### config.mk
export PLATFORM = asap7
export DESIGN_NAME = uart_tx_piso
export DESIGN_NICKNAME = d
export VERILOG_FILES = /design/src/rtl/uart_pkg.sv /design/src/rtl/piso_shift_register.sv /design/src/rtl/uart_tx_piso.sv
export SDC_FILE = /design/constraint.sdc
export NUM_CORES = 1
export LEC_CHECK = 0
export BUFFER_PORTS_ARGS = -buffer_cell BUFx2_ASAP7_75t_R
export CELL_PAD_IN_SITES_DETAIL_PLACEMENT = 0
export CELL_PAD_IN_SITES_GLOBAL_PLACEMENT = 1
export CORE_UTILIZATION = 44
export CORNER = TC
export DETAILED_ROUTE_END_ITERATION = 7
export GPL_TIMING_DRIVEN = 0
export HOLD_SLACK_MARGIN = 15.0
export PLACE_DENSITY = 0.84
export SLEW_MARGIN = 40
export SYNTH_ARGS = -nofsm -noshare
export SYNTH_HDL_FRONTEND = slang
export SYNTH_SLANG_ARGS = --single-unit
### constraint.sdc
# times in ps, capacitances in fF
create_clock -name clk -period 485 [get_ports clk]
set_input_delay 24.25 -clock clk [delete_from_list [all_inputs] [get_ports clk]]
set_output_delay 24.25 -clock clk [all_outputs]
set_load 0.5 [all_outputs]
### src/rtl/uart_pkg.sv
// uart_pkg: shared types and constants for the UART transmit path.
//   state_t    - transmitter FSM states (PARITY exists only when
//                UART_TX_PARITY_EN is defined)
//   START_BIT, STOP_BIT, IDLE_LEVEL - serial line levels
//   cnt_width  - baud counter width for a given CLKS_PER_BIT
package uart_pkg;

`ifdef UART_TX_PARITY_EN
  typedef enum logic [2:0] {IDLE, START, DATA, PARITY, STOP} state_t;
`else
  typedef enum logic [2:0] {IDLE, START, DATA, STOP} state_t;
`endif

  localparam logic START_BIT  = 1'b0;
  localparam logic STOP_BIT   = 1'b1;
  localparam logic IDLE_LEVEL = 1'b1;

  // $clog2(2) is 1, but clamp anyway so a degenerate value never yields a
  // zero-width counter.
  function automatic int cnt_width(input int clks);
    return (clks <= 2) ? 1 : $clog2(clks);
  endfunction

endpackage

### src/rtl/piso_shift_register.sv
// piso_shift_register: parallel-in serial-out register, LSB first.
//   clk, reset  - clock, async active-high reset (clears the register)
//   load        - capture data_in (has priority over shift_en)
//   shift_en    - shift right by one, zero filled
//   data_in     - parallel word
//   serial_bit  - bit currently at the output position (reg[0])
//   next_bit    - bit that will be at the output after the next shift (reg[1])
module piso_shift_register #(
  parameter int W = 8
) (
  input  logic         clk,
  input  logic         reset,
  input  logic         load,
  input  logic         shift_en,
  input  logic [W-1:0] data_in,
  output logic         serial_bit,
  output logic         next_bit
);

  logic [W-1:0] sr;

  always_ff @(posedge clk or posedge reset) begin
    if (reset)         sr <= '0;
    else if (load)     sr <= data_in;
    else if (shift_en) sr <= {1'b0, sr[W-1:1]};
  end

  assign serial_bit = sr[0];
  // The owner registers its line output, so it needs the post-shift bit one
  // cycle early.
  assign next_bit   = sr[1];

endmodule

### src/rtl/uart_tx_piso.sv
// uart_tx_piso: UART transmitter. Accepts a byte on a valid/ready handshake
// and sends start(0), INPUT_DATA_WIDTH data bits LSB first, optional even
// parity, stop(1). Each bit lasts CLKS_PER_BIT clocks.
//   clk, reset  - clock, async active-high reset (aborts any frame)
//   tx_data     - parallel byte, captured when tx_valid && tx_ready
//   tx_valid    - tx_data valid
//   tx_ready    - ready for a byte (high in IDLE and in the last stop cycle)
//   serial_out  - UART line, idle high, registered
//   tx_busy     - inverse of tx_ready
// Define UART_TX_PARITY_EN to insert an even-parity bit before the stop bit.
module uart_tx_piso
  import uart_pkg::*;
#(
  parameter int INPUT_DATA_WIDTH = 8,
  parameter int CLKS_PER_BIT     = 16
) (
  input  logic                        clk,
  input  logic                        reset,
  input  logic [INPUT_DATA_WIDTH-1:0] tx_data,
  input  logic                        tx_valid,
  output logic                        tx_ready,
  output logic                        serial_out,
  output logic                        tx_busy
);

  localparam int W     = INPUT_DATA_WIDTH;
  localparam int CNT_W = cnt_width(CLKS_PER_BIT);
  localparam logic [CNT_W-1:0] LAST     = CNT_W'(CLKS_PER_BIT - 1);
  localparam logic [CNT_W-1:0] PRE_LAST = CNT_W'(CLKS_PER_BIT - 2);
  localparam logic [2:0]       IDX_LAST = 3'(W - 1);

  state_t           state;
  logic [CNT_W-1:0] cnt;
  logic [2:0]       idx;
  logic             sr_bit, sr_next;
  logic             accept, bit_end;
`ifdef UART_TX_PARITY_EN
  logic             parity;
`endif

  // tx_ready is only high in IDLE or the final stop cycle, so this single
  // term covers both the normal and the back-to-back acceptance.
  assign accept  = tx_valid && tx_ready;
  assign bit_end = (cnt == LAST);
  assign tx_busy = ~tx_ready;

  piso_shift_register #(.W(W)) u_piso (
    .clk        (clk),
    .reset      (reset),
    .load       (accept),
    .shift_en   (state == DATA && bit_end),
    .data_in    (tx_data),
    .serial_bit (sr_bit),
    .next_bit   (sr_next)
  );

  always_ff @(posedge clk or posedge reset) begin
    if (reset) begin
      state      <= IDLE;
      cnt        <= '0;
      idx        <= '0;
      serial_out <= IDLE_LEVEL;
      tx_ready   <= 1'b1;
`ifdef UART_TX_PARITY_EN
      parity     <= 1'b0;
`endif
    end else if (accept) begin
      state      <= START;
      cnt        <= '0;
      idx        <= '0;
      serial_out <= START_BIT;
      tx_ready   <= 1'b0;
`ifdef UART_TX_PARITY_EN
      parity     <= ^tx_data;
`endif
    end else begin
      cnt <= (state == IDLE || bit_end) ? '0 : cnt + 1'b1;
      case (state)
        IDLE:  serial_out <= IDLE_LEVEL;
        START: if (bit_end) begin
          state      <= DATA;
          serial_out <= sr_bit;
        end
        DATA: if (bit_end) begin
          if (idx == IDX_LAST) begin
            idx <= '0;
`ifdef UART_TX_PARITY_EN
            state      <= PARITY;
            serial_out <= parity;
`else
            state      <= STOP;
            serial_out <= STOP_BIT;
`endif
          end else begin
            idx        <= idx + 1'b1;
            serial_out <= sr_next;
          end
        end
`ifdef UART_TX_PARITY_EN
        PARITY: if (bit_end) begin
          state      <= STOP;
          serial_out <= STOP_BIT;
        end
`endif
        STOP: begin
          // Raise ready one cycle early so a waiting byte is taken at the
          // end of the stop bit without an extra idle cycle.
          if (cnt == PRE_LAST) tx_ready <= 1'b1;
          if (bit_end)         state    <= IDLE;
        end
        default: begin
          state      <= IDLE;
          serial_out <= IDLE_LEVEL;
          tx_ready   <= 1'b1;
        end
      endcase
    end
  end

endmodule
# Word level (Yosys, flattened, before mapping)

Cells that the tools add are included.

Add/sub/neg operators: 2
Equality and inequality tests: 14
Mux-type cells: 22
Bitwise gates (word level): 1
Reductions and logical operators: 12

Operator list:

| kind                  | count |
|---|---|
| $mux W3               | 9 |
| $mux W8               | 2 |
| $ne A3 B3 Y1 const B  | 4 |
| $pmux W3 S4           | 1 |
| $eq A4 B4 Y1 const B  | 2 |
| $mux W4               | 2 |
| $eq A3 B2 Y1 const B  | 2 |
| $mux W1               | 6 |
| $reduce_bool A2 Y1    | 3 |
| $reduce_and A5 Y1     | 1 |
| $add A4 B1 Y4 const B | 1 |
| $ne A2 B2 Y1 const B  | 2 |
| $reduce_and A2 Y1     | 2 |
| $add A3 B1 Y3 const B | 1 |
| $eq A3 B1 Y1 const B  | 1 |
| $eq A3 B3 Y1 const B  | 1 |
| $logic_not A3 Y1      | 1 |
| $ne A3 B2 Y1 const B  | 1 |
| $pmux W1 S3           | 1 |
| $reduce_and A3 Y1     | 1 |
| $reduce_or A3 Y1      | 1 |
| $logic_and A1 B1 Y1   | 2 |
| $ne A2 B1 Y1 const B  | 1 |
| $pmux W1 S2           | 1 |
| 2 further kinds       | 2 |

Bits in registers: 20
Input port bits: 11
Output and inout bits: 3
Word-level logic and storage cells: 57

# Longest topological paths before layout

Gate-level depths: netlist of the first run.

Depth in word-level cells: 5
Mapped depth: 5
Depth with buffers taken out: 4

# Cells and area by module

A second synthesis of the first run with hierarchy kept.

Cell total of the unflattened synthesis: 102
Area total of the unflattened synthesis: 15.280 µm²

By module, submodules not included:

| module              | times used | cells each | area an instance (µm²) | seq. area each (µm²) |
|---|---|---|---|---|
| uart_tx_piso        | 1          | 59         | 9.098                  | 4.170 |
| piso_shift_register | 1          | 43         | 6.182                  | 3.033 |

# Worst setup path after synthesis of the first run

No wires, ideal clock.

Path kind: register to register
Start point: register cnt[0]
End point: register idx[2]
Library setup time: 19.8 ps
Data arrival time: 231.9 ps
Required time: 465.2 ps
Slack: 233.3 ps
Stages on the path, launching flop included: 5
Buffers on the path: 0
Cell sequence: DFFASRHQNx1 -> OR4x2 -> OR5x1 -> NAND2x1 -> OA211x2

Word-level cells in the longest chain between the ends: 3

Ends and longest elaborated chain:

| item                                | RTL line           | source |
|---|---|---|
| start, declared                     | uart_tx_piso.sv:33 | `logic [CNT_W-1:0] cnt;` |
| start signal, assigned              | uart_tx_piso.sv:77 | `cnt <= (state == IDLE \|\| bit_end) ? '0 : cnt + 1'b1;` |
| $eq A4 B4 Y1                        | uart_tx_piso.sv:44 | `assign bit_end = (cnt == LAST);` |
| $reduce_bool A2 Y1 (no source line) | -                  |  |
| $reduce_and A2 Y1 (no source line)  | -                  |  |
| end signal, assigned                | uart_tx_piso.sv:95 | `idx <= idx + 1'b1;` |
| end, declared                       | uart_tx_piso.sv:34 | `logic [2:0] idx;` |

No other way between the ends.
A chain may end at the register's enable or synchronous reset.

# Worst setup path in the final report of the first run

Start point: register cnt[0]
End point: register u_piso.sr[6]

Word-level cells in the longest chain between the ends: 3

Ends and longest elaborated chain:

| item                                | RTL line                  | source |
|---|---|---|
| $eq A4 B4 Y1                        | uart_tx_piso.sv:44        |  |
| $logic_and A1 B1 Y1                 | uart_tx_piso.sv:51        | `.shift_en (state == DATA && bit_end),` |
| $reduce_bool A2 Y1 (no source line) | -                         |  |
| end signal, assigned                | piso_shift_register.sv:24 | `else if (load) sr <= data_in;` |
| end signal, assigned                | piso_shift_register.sv:25 | `else if (shift_en) sr <= {1'b0, sr[W-1:1]};` |
| end, declared                       | piso_shift_register.sv:20 | `logic [W-1:0] sr;` |

No other way between the ends.

==> impl_metrics.env, run 1 <==
export IMPL_status="completed"
export IMPL_cp_start_kind="flop"
export IMPL_die_w_um=7.75
export IMPL_dr_pass1_iters=3
export IMPL_dr_wl_m4_um=21
export IMPL_clock_sinks=19
export IMPL_diodes=0
export IMPL_place_gp_congestion=0.468
export IMPL_final_max_slew_violation_count=0
export IMPL_ir_drop_mv=4.85
export IMPL_crit_fanout=10
export IMPL_synth_warnings=1
export IMPL_finalCritPeriodShare_pct=55.9
export IMPL_grt_start_max_net_pins=20
export IMPL_finalSetupTns_ps=0
export IMPL_powerDensity_nw_per_um2=9650
export IMPL_p_switching_mw=0.0632
export IMPL_worst_slew_pin_slew_ps=162
export IMPL_io_buffers=13
export IMPL_end_kind="flop"
export IMPL_worstSetupPathType="reg -> reg"
export IMPL_slew_headroom_pct=49.4
export IMPL_cp_required_ps=513
export IMPL_arrival_ps=300
export IMPL_rsz0062_at_grt="false"
export IMPL_clockBufferDepth=2
export IMPL_syn_area_per_cell_um2=0.156
export IMPL_cts_inserted_buffers=3
export IMPL_ctsResizeCount=0
export IMPL_p_int_mw=0.115
export IMPL_clk_pin_slew_ps=33
export IMPL_synthCells=93
export IMPL_cts_tree="done"
export IMPL_overflow=0
export IMPL_synth_top_area_cell="DFFASRHQNx1"
export IMPL_finalHoldViolations=0
export IMPL_netlist_area_um2=14.5
export IMPL_synth_top_area_share_pct=49.5
export IMPL_setup_viol=0
export IMPL_drc_errors=0
export IMPL_fillers=175
export IMPL_m2_length_um=98
export IMPL_ys_ff_latch=19
export IMPL_top_level_ports=14
export IMPL_die_y_um=7.75
export IMPL_routed_wl_m3_um=124
export IMPL_die_area_um2=60.0
export IMPL_htree_levels=1
export IMPL_p_sw_share_pct=35.5
export IMPL_synth_cell_types=28
export IMPL_drt_wl_total_um=249
export IMPL_finalPower_mw=0.178
export IMPL_layout_nets=150
export IMPL_vias=1079
export IMPL_area_growth_pct=27.0
export IMPL_drt_initial_drc_count=16
export IMPL_cts_setup_buffers=0
export IMPL_floorplan_initialDensity_pct=47.5
export IMPL_drtAntennaViolNets=0
export IMPL_pwr_share_comb_pct=37.7
export IMPL_highest_layer="M5"
export IMPL_grt_pass1_wl_um=420
export IMPL_min_delay_path_class="in -> reg"
export IMPL_fin_crit_ps=271
export IMPL_dp_hpwl_um=180
export IMPL_clock_latency_ps=45
export IMPL_synth_area_top_cells="DFFASRHQNx1, NAND2x1, AOI21x1"
export IMPL_yosysSeqAreaShare_pct=49.5
export IMPL_finClkSkew_ps=4.23
export IMPL_viasPerCell=6.06
export IMPL_drive_gt1_share_pct=35.5
export IMPL_rows=20
export IMPL_wire_per_inst_um=1.40
export IMPL_fin_area_um2=18.5
export IMPL_core_um2=30.6
export IMPL_p_leak_nw=12.0
export IMPL_cap_violations=0
export IMPL_clock_power_share_pct=12.5
export IMPL_dpl_cell_area_um2=17.4
export IMPL_grt_pass1_vias=1008
export IMPL_grt_use_total_pct=5.37
export IMPL_root_buffer="BUFx2"
export IMPL_seqPwrFrac_pct=49.8
export IMPL_fmax_mhz=3690
==> stage by stage <==
| step | setup slack [ps] | hold slack (ps) | utilization [%] | cells |
|---|---|---|---|---|
| 2_1_floorplan | 233 | 36.6 | - | 111 |
| 3_3_place_gp | 223 | 53.9 | 57.0 | 164 |
| 3_5_place_dp | 222 | 53.8 | 57.0 | 164 |
| 4_1_cts | 216 | 17.0 | 60.3 | 178 |
| 5_1_grt | 208 | 16.9 | 60.3 | 178 |
| 6_report | 214 | 18.8 | 60.3 | 178 |
==> sequential cells by signal (all words and copies together) (netlist names) <==
name,cells
serial_out,1
idx,3
u_piso.sr,8
cnt,4
state,2
tx_ready,1
==> final cells by class <==
type	instances	area [µm²]	share of cell area, %
clock buffer	4	0.292	1.58
multi-input combinational	61	6.55	35.5
inverter	7	0.306	1.66
timing repair buffer	23	1.68	9.08
buffer	5	0.437	2.37
tap	40	1.17	6.32
tie	19	0.831	4.50
sequential	19	7.20	39.0
==> cells in the mapped netlist, drive strengths merged <==
library cell  instances
OA222                 1
NOR2                  3
AO22                  1
AND2                  1
XNOR2                 1
OR4                   3
TIEHI                 1
OR3                   5
OR5                   1
INV                   7
AOI21                 8
NOR3                  1
DFFASRHQN            19
AND3                  5
OAI22                 1
BUF                   5
OR2                   1
OA211                 1
OA21                  2
OAI21                 3
NAND2                12
AO21                  1
AND4                  1
AO32                  9
==> final timing paths <==
check,startpoint,endpoint,slack (ps),depth (start not counted)
worst min register to register,serial_out$_DFFE_PP1P_,serial_out$_DFFE_PP1P_,57,1
worst max-delay path,cnt[0]$_DFF_PP0_,u_piso.sr[6]$_DFFE_PP0P_,214,5
worst min-delay path,tx_data[1],u_piso.sr[1]$_DFFE_PP0P_,19,3
min in group asynchronous,reset,u_piso.sr[7]$_DFFE_PP0P_,30,3
worst max register to register,cnt[0]$_DFF_PP0_,u_piso.sr[6]$_DFFE_PP0P_,214,5
max in group asynchronous,reset,serial_out$_DFFE_PP1P_,385,3
==> cell families after synthesis <==
kind of cell / synth area share (%)
simple gates: 21.3
compound gates: 22.7
xor+xnor: 1.10
flops: 49.5
other cells: 0.301
buf+inv: 5.12
==> routing by layer <==
layer | track usage (%) | vias to the layer above
M1 | - | 409
M2 | 12.3 | 608
M3 | 10.8 | 55
M4 | 1.61 | 7
M5 | 1.65 | 0
M6 | 0 | 0
M7 | 0 | -
==> critical path: stages, from the launching register on <==
cell and delay [ps]:
DFFASRHQNx1 83, OR4x2 65, OR3x1 36, BUFx6f 24, NAND2x1 13, AO32x2 30
==> layout by cell type, fill, tap and decap left out, types with 2 or more instances in the layout <==
cell type / netlist / final
AND3x1: 4 / 4
AO32x1: 2 / 2
AO32x2: 7 / 7
AOI21x1: 8 / 8
BUFx2: 4 / 31
DFFASRHQNx1: 19 / 19
INVx1: 7 / 7
NAND2x1: 12 / 12
NOR2x1: 3 / 3
OA21x2: 2 / 2
OAI21x1: 3 / 3
OR3x1: 5 / 5
OR4x2: 2 / 2
TIEHIx1: 1 / 19
==> timing repair <==
item	CTS	global route
hold endpoints to repair	15	0
hold buffers	10	0
endpoints found under the setup margin	0	0
==> power groups by stage <==
stage / clock (mW) / combinational (mW) / sequential [mW]
after global placement: 0 / 0.0652 / 0.0897
after detailed placement: 0 / 0.0657 / 0.0904
final: 0.0222 / 0.0672 / 0.0887
after floorplan: 0 / 0.0591 / 0.0876
after global routing: 0.0239 / 0.0705 / 0.0900
after CTS: 0.0230 / 0.0673 / 0.0888
Power figures use the tool's default switching activity.
==> run 2, diff against run 1 <==
==> constraint.sdc (replaced) <==
# times in ps, capacitances in fF
create_clock -name clk -period 260 [get_ports clk]
set_input_delay 13 -clock clk [delete_from_list [all_inputs] [get_ports clk]]
set_output_delay 13 -clock clk [all_outputs]
set_load 0.5 [all_outputs]
==> run 2 against run 1 <==
  * Cell count up 6.7%
  * Count of clock-buffer cells in the layout unchanged
  * Non-clock buffer count up 12
  * Maximum frequency up 7.1%
  * Largest cell class unchanged
==> impl_metrics.env, run 2 (synthesis results as in run 1) <==
export IMPL_status="completed"
export IMPL_floorplan_initialDensity_pct=47.5
export IMPL_arrival_ps=282
export IMPL_drt_initial_drc_count=8
export IMPL_clk_pin_slew_ps=32
export IMPL_diodes=0
export IMPL_finalCritPeriodShare_pct=97.3
export IMPL_m2_length_um=98
export IMPL_drtAntennaViolNets=0
export IMPL_fin_area_um2=19.4
export IMPL_crit_family="simple AND/OR/NAND/NOR gates"
export IMPL_ir_drop_mv=8.69
export IMPL_cp_start_kind="flop"
export IMPL_setup_viol=0
export IMPL_clockBufferDepth=2
export IMPL_htree_levels=1
export IMPL_finalHoldViolations=0
export IMPL_drc_errors=0
export IMPL_io_buffers=13
export IMPL_r2r_start="cnt[3]$_DFF_PP0_"
export IMPL_wire_per_inst_um=1.36
export IMPL_mostFrequentLayoutCell="BUFx2"
export IMPL_regMostFlops="u_piso.sr"
export IMPL_fin_crit_ps=253
export IMPL_r2r_setup_slack_ps=7
export IMPL_rows=20
export IMPL_drt_wl_total_um=259
export IMPL_dr_wl_m4_um=21
export IMPL_end_kind="flop"
export IMPL_worstPathCellList="OR4x2 -> OR3x1 -> BUFx6f -> NAND2x1 -> AO32x2"
export IMPL_cpMaxStageDelayCell="DFFASRHQNx1"
export IMPL_cp_num_buf_inv=1
export IMPL_final_max_slew_violation_count=0
export IMPL_die_area_um2=60.0
export IMPL_drive_gt1_share_pct=40.7
export IMPL_crit_path_end="u_piso.sr[6]$_DFFE_PP0P_"
export IMPL_vias=1115
export IMPL_grt_start_max_net_pins=20
export IMPL_finalPower_mw=0.335
export IMPL_finalWorstSetupSlack_ps=6.91
export IMPL_finalSetupTns_ps=0
export IMPL_final_cell_mix="BUFx2, DFFASRHQNx1, TIEHIx1, NAND2x1, AOI21x1"
export IMPL_worst_slew_pin_slew_ps=164
export IMPL_final_util_pct=63.3
export IMPL_viasPerCell=5.87
export IMPL_cap_violations=0
export IMPL_reg2reg_depth=5
export IMPL_slowest_delay_ps=71
export IMPL_startpoint="cnt[3]$_DFF_PP0_"
export IMPL_fmax_mhz=3950
export IMPL_worstSetupPathType="reg -> reg"
export IMPL_grt_pass1_wl_um=441
export IMPL_top_regs="u_piso.sr x8, cnt x4, idx x3"
export IMPL_dr_pass1_iters=2
export IMPL_largest_register_ffs=8
export IMPL_ctsResizeCount=0
export IMPL_die_w_um=7.75
export IMPL_cp_required_ps=289
export IMPL_core_um2=30.6
export IMPL_die_y_um=7.75
export IMPL_p_leak_nw=13.0
export IMPL_cts_inserted_buffers=3
export IMPL_place_gp_congestion=0.468
export IMPL_layout_nets=162
export IMPL_rsz0062_at_grt="false"
export IMPL_root_buffer="BUFx2"
export IMPL_clock_latency_ps=45
export IMPL_top_level_ports=14
export IMPL_crit_fanout=10
export IMPL_powerDensity_nw_per_um2=17300
export IMPL_min_delay_path_class="in -> async"
export IMPL_slew_headroom_pct=48.9
export IMPL_area_growth_pct=33.4
export IMPL_cts_tree="done"
export IMPL_pre_cts_ws_ps=-3.23
export IMPL_finClkSkew_ps=3.90
export IMPL_grt_use_total_pct=5.63
export IMPL_final_cells=190
export IMPL_timing_hold_ws_ps=18.9
export IMPL_dpl_cell_area_um2=17.4
export IMPL_cp_depth=5
export IMPL_highest_layer="M5"
export IMPL_routed_wl_m3_um=133
export IMPL_r2r_end="u_piso.sr[6]$_DFFE_PP0P_"
export IMPL_overflow=0
export IMPL_dp_cells=164
export IMPL_clock_sinks=19
export IMPL_grt_pass1_vias=1085
export IMPL_dp_hpwl_um=180
-- run 2: changes by cell type in the layout (fill, tap and decap cells not counted), sizes merged --
cell,previous run,this run
BUF,32,44
-- run 2: metal layers --
layer  global-route usage [%]  vias up
M2                       12.3      618
M3                       11.7       53
M7                          0        -
M1                          -      433
M5                       1.79        0
M4                       1.61       11
M6                          0        0
-- run 2: layout make-up --
cell class / instances / area, µm²
fillers: 177 / 11.2
repair buffers: 35 / 2.61
flip-flops and latches: 19 / 7.20
plain buffers: 5 / 0.437
clock buffers: 4 / 0.292
tie cells: 19 / 0.831
inverters: 7 / 0.306
multi-input cells: 61 / 6.55
well taps: 40 / 1.17
-- run 2: worst min-delay path by stage --
| stage | to | slack [ps] | depth (start not counted) |
|---|---|---|---|
| after floorplan | u_piso.sr[7]$_DFFE_PP0P_ | 25 | 1 |
| after global placement | u_piso.sr[7]$_DFFE_PP0P_ | 43 | 2 |
| after detailed placement | u_piso.sr[7]$_DFFE_PP0P_ | 43 | 2 |
| after CTS | cnt[0]$_DFF_PP0_ | 20 | 3 |
| after global routing | u_piso.sr[7]$_DFFE_PP0P_ | 20 | 4 |
| final | u_piso.sr[7]$_DFFE_PP0P_ | 19 | 3 |
-- run 2: repair_timing --
item | CTS | global route
setup buffers | 3 | 1
pin swaps | 0 | 0
endpoints found under the setup margin | 9 | 4
endpoints found under the hold margin | 29 | 0
hold buffers | 18 | 0
-- run 2: worst min-delay path: stages --
cell	delay, ps
BUFx2	15
BUFx2	17
INVx1	63
-- run 2: power by group --
group          internal [mW]  switching, mW
logic                 0.0779         0.0616
registers              0.125         0.0292
clock network         0.0157         0.0256
total                  0.219          0.116
==> run 3, diff against run 2 <==
--- a/config.mk
+++ b/config.mk
@@ -11,6 +11,7 @@
 export CORE_UTILIZATION = 44
 export CORNER = TC
 export DETAILED_ROUTE_END_ITERATION = 7
+export GPL_ROUTABILITY_DRIVEN = 0
 export GPL_TIMING_DRIVEN = 0
 export HOLD_SLACK_MARGIN = 15.0
 export PLACE_DENSITY = 0.84
==> constraint.sdc (replaced) <==
# times in ps, capacitances in fF
create_clock -name clk -period 260 [get_ports clk]
set_input_delay 0 -clock clk [delete_from_list [all_inputs] [get_ports clk]]
set_output_delay 0 -clock clk [all_outputs]
set_load 0.5 [all_outputs]
==> run 3 against run 2 <==
  * Clock power about the same
  * Critical path depth unchanged
  * Count of clock-buffer cells in the layout unchanged
  * Register-to-register slack about the same
  * Critical path type unchanged
  * Critical endpoint unchanged
==> impl_metrics.env, run 3 (synthesis results as in run 1) <==
export IMPL_worst_slew_pin_slew_ps=164
export IMPL_fin_area_um2=20.1
export IMPL_clock_latency_ps=46
export IMPL_slew_headroom_pct=48.7
export IMPL_finalHoldViolations=0
export IMPL_drc_errors=0
export IMPL_top_level_ports=14
export IMPL_io_buffers=13
export IMPL_setup_viol=0
export IMPL_grt_pass1_vias=1158
export IMPL_dp_cells=164
export IMPL_clockBufferDepth=2
export IMPL_ir_drop_mv=9.92
export IMPL_grt_start_max_net_pins=20
export IMPL_worstSetupPathType="reg -> reg"
export IMPL_rsz0062_at_grt="false"
export IMPL_finalCritPeriodShare_pct=97.3
export IMPL_top_regs="u_piso.sr x8, cnt x4, idx x3"
export IMPL_end_kind="flop"
export IMPL_final_cell_mix="BUFx2, DFFASRHQNx1, TIEHIx1, NAND2x1, AOI21x1"
export IMPL_fin_crit_ps=253
export IMPL_ctsResizeCount=0
export IMPL_crit_family="simple AND/OR/NAND/NOR gates"
export IMPL_floorplan_initialDensity_pct=47.5
export IMPL_drt_initial_drc_count=11
export IMPL_cts_tree="done"
export IMPL_vias=1151
export IMPL_overflow=0
export IMPL_drt_wl_total_um=280
export IMPL_cap_violations=0
export IMPL_clk_pin_slew_ps=33
export IMPL_multi_input_area_um2=6.55
export IMPL_regMostFlops="u_piso.sr"
export IMPL_viasPerCell=5.76
export IMPL_arrival_ps=282
export IMPL_finalPower_mw=0.340
export IMPL_die_area_um2=60.0
export IMPL_worstPathCellList="OR4x2 -> OR3x1 -> BUFx6f -> NAND2x1 -> AO32x2"
export IMPL_fmax_mhz=3950
export IMPL_finalSetupTns_ps=0
export IMPL_die_w_um=7.75
export IMPL_cp_start_kind="flop"
export IMPL_status="completed"
export IMPL_area_growth_pct=38.4
export IMPL_dp_hpwl_um=180
export IMPL_grt_pass1_wl_um=475
export IMPL_diodes=0
export IMPL_dpl_cell_area_um2=17.4
export IMPL_p_leak_nw=13.7
export IMPL_final_cells=200
export IMPL_drtAntennaViolNets=0
export IMPL_clock_sinks=19
export IMPL_layout_nets=172
export IMPL_wire_per_inst_um=1.40
export IMPL_fillers=168
export IMPL_core_um2=30.6
export IMPL_finClkSkew_ps=4.32
export IMPL_slowest_delay_ps=72
export IMPL_grt_use_total_pct=6.06
export IMPL_drive_gt1_share_pct=44.4
export IMPL_cp_required_ps=288
export IMPL_timing_hold_ws_ps=17.1
export IMPL_root_buffer="BUFx2"
export IMPL_cp_num_buf_inv=1
export IMPL_final_max_slew_violation_count=0
export IMPL_crit_fanout=10
export IMPL_dr_pass1_iters=2
export IMPL_min_delay_path_class="in -> reg"
export IMPL_die_y_um=7.75
export IMPL_powerDensity_nw_per_um2=16900
export IMPL_mostFrequentLayoutCell="BUFx2"
export IMPL_regArea_um2=7.20
export IMPL_largest_register_ffs=8
export IMPL_cpMaxStageDelayCell="DFFASRHQNx1"
export IMPL_htree_levels=1
export IMPL_rows=20
export IMPL_cts_inserted_buffers=3
==> run 3: cell types whose count changed in the layout (fill, tap and decap cells not counted) <==
| cell | previous run | this run |
|---|---|---|
| BUFx2 | 39 | 49 |
==> run 3: timing repair <==
| item | 4_1_cts | 5_1_grt |
|---|---|---|
| hold endpoints to repair | 31 | 0 |
| setup buffers | 3 | 1 |
| pin swaps | 0 | 0 |
| hold buffers | 28 | 0 |
| endpoints found under the setup margin | 9 | 4 |
==> run 3: worst paths after layout <==
path / slack [ps] / from / depth (start not counted) / endpoint
setup / recovery: 7 / cnt[3]$_DFF_PP0_ / 5 / u_piso.sr[6]$_DFFE_PP0P_
hold / removal: 17 / tx_valid / 5 / serial_out$_DFFE_PP1P_
setup reg to reg: 7 / cnt[3]$_DFF_PP0_ / 5 / u_piso.sr[6]$_DFFE_PP0P_
hold reg to reg: 57 / serial_out$_DFFE_PP1P_ / 1 / serial_out$_DFFE_PP1P_
max in group asynchronous: 166 / reset / 4 / serial_out$_DFFE_PP1P_
min in group asynchronous: 23 / reset / 4 / u_piso.sr[7]$_DFFE_PP0P_
==> run 3: metrics by stage <==
step | setup slack, ps | utilization, %
6_report | 6.99 | 65.7
5_1_grt | 0.615 | 65.7
4_1_cts | 6.37 | 65.4
3_5_place_dp | -3.23 | 57.0
3_3_place_gp | -2.04 | 57.0
2_1_floorplan | 8.27 | -
==> run 3: worst reg2reg max path, stage delays in order (launching register included) <==
cell and delay (ps):
DFFASRHQNx1 72, OR4x2 59, OR3x1 37, BUFx6f 24, NAND2x1 16, AO32x2 30
==> run 3: power breakdown <==
group / leakage (nW) / switching [mW] / internal (mW) / total, mW
logic: 10.3 / 0.0630 / 0.0814 / 0.144
registers: 3.11 / 0.0294 / 0.125 / 0.154
clock network: 0.273 / 0.0258 / 0.0157 / 0.0416
total: 13.7 / 0.118 / 0.222 / 0.340
==> run 3: area by class of cell <==
cell class,count,share of cell area (%)
Sequential cell,19,35.8
Multi-Input combinational cell,61,32.5
Timing Repair Buffer,45,16.6
Tap cell,40,5.80
Tie cell,19,4.13
Buffer,5,2.17
Inverter,7,1.52
Clock buffer,4,1.45
==> run 3: layer usage <==
metal | up-vias | GRT usage [%] | routed length (µm)
M6 | 0 | 0 | 0
M1 | 453 | - | -
M7 | - | 0 | 0
M4 | 7 | 1.68 | 20
M5 | 0 | 1.79 | 5
M3 | 42 | 13.2 | 148
M2 | 649 | 12.8 | 104
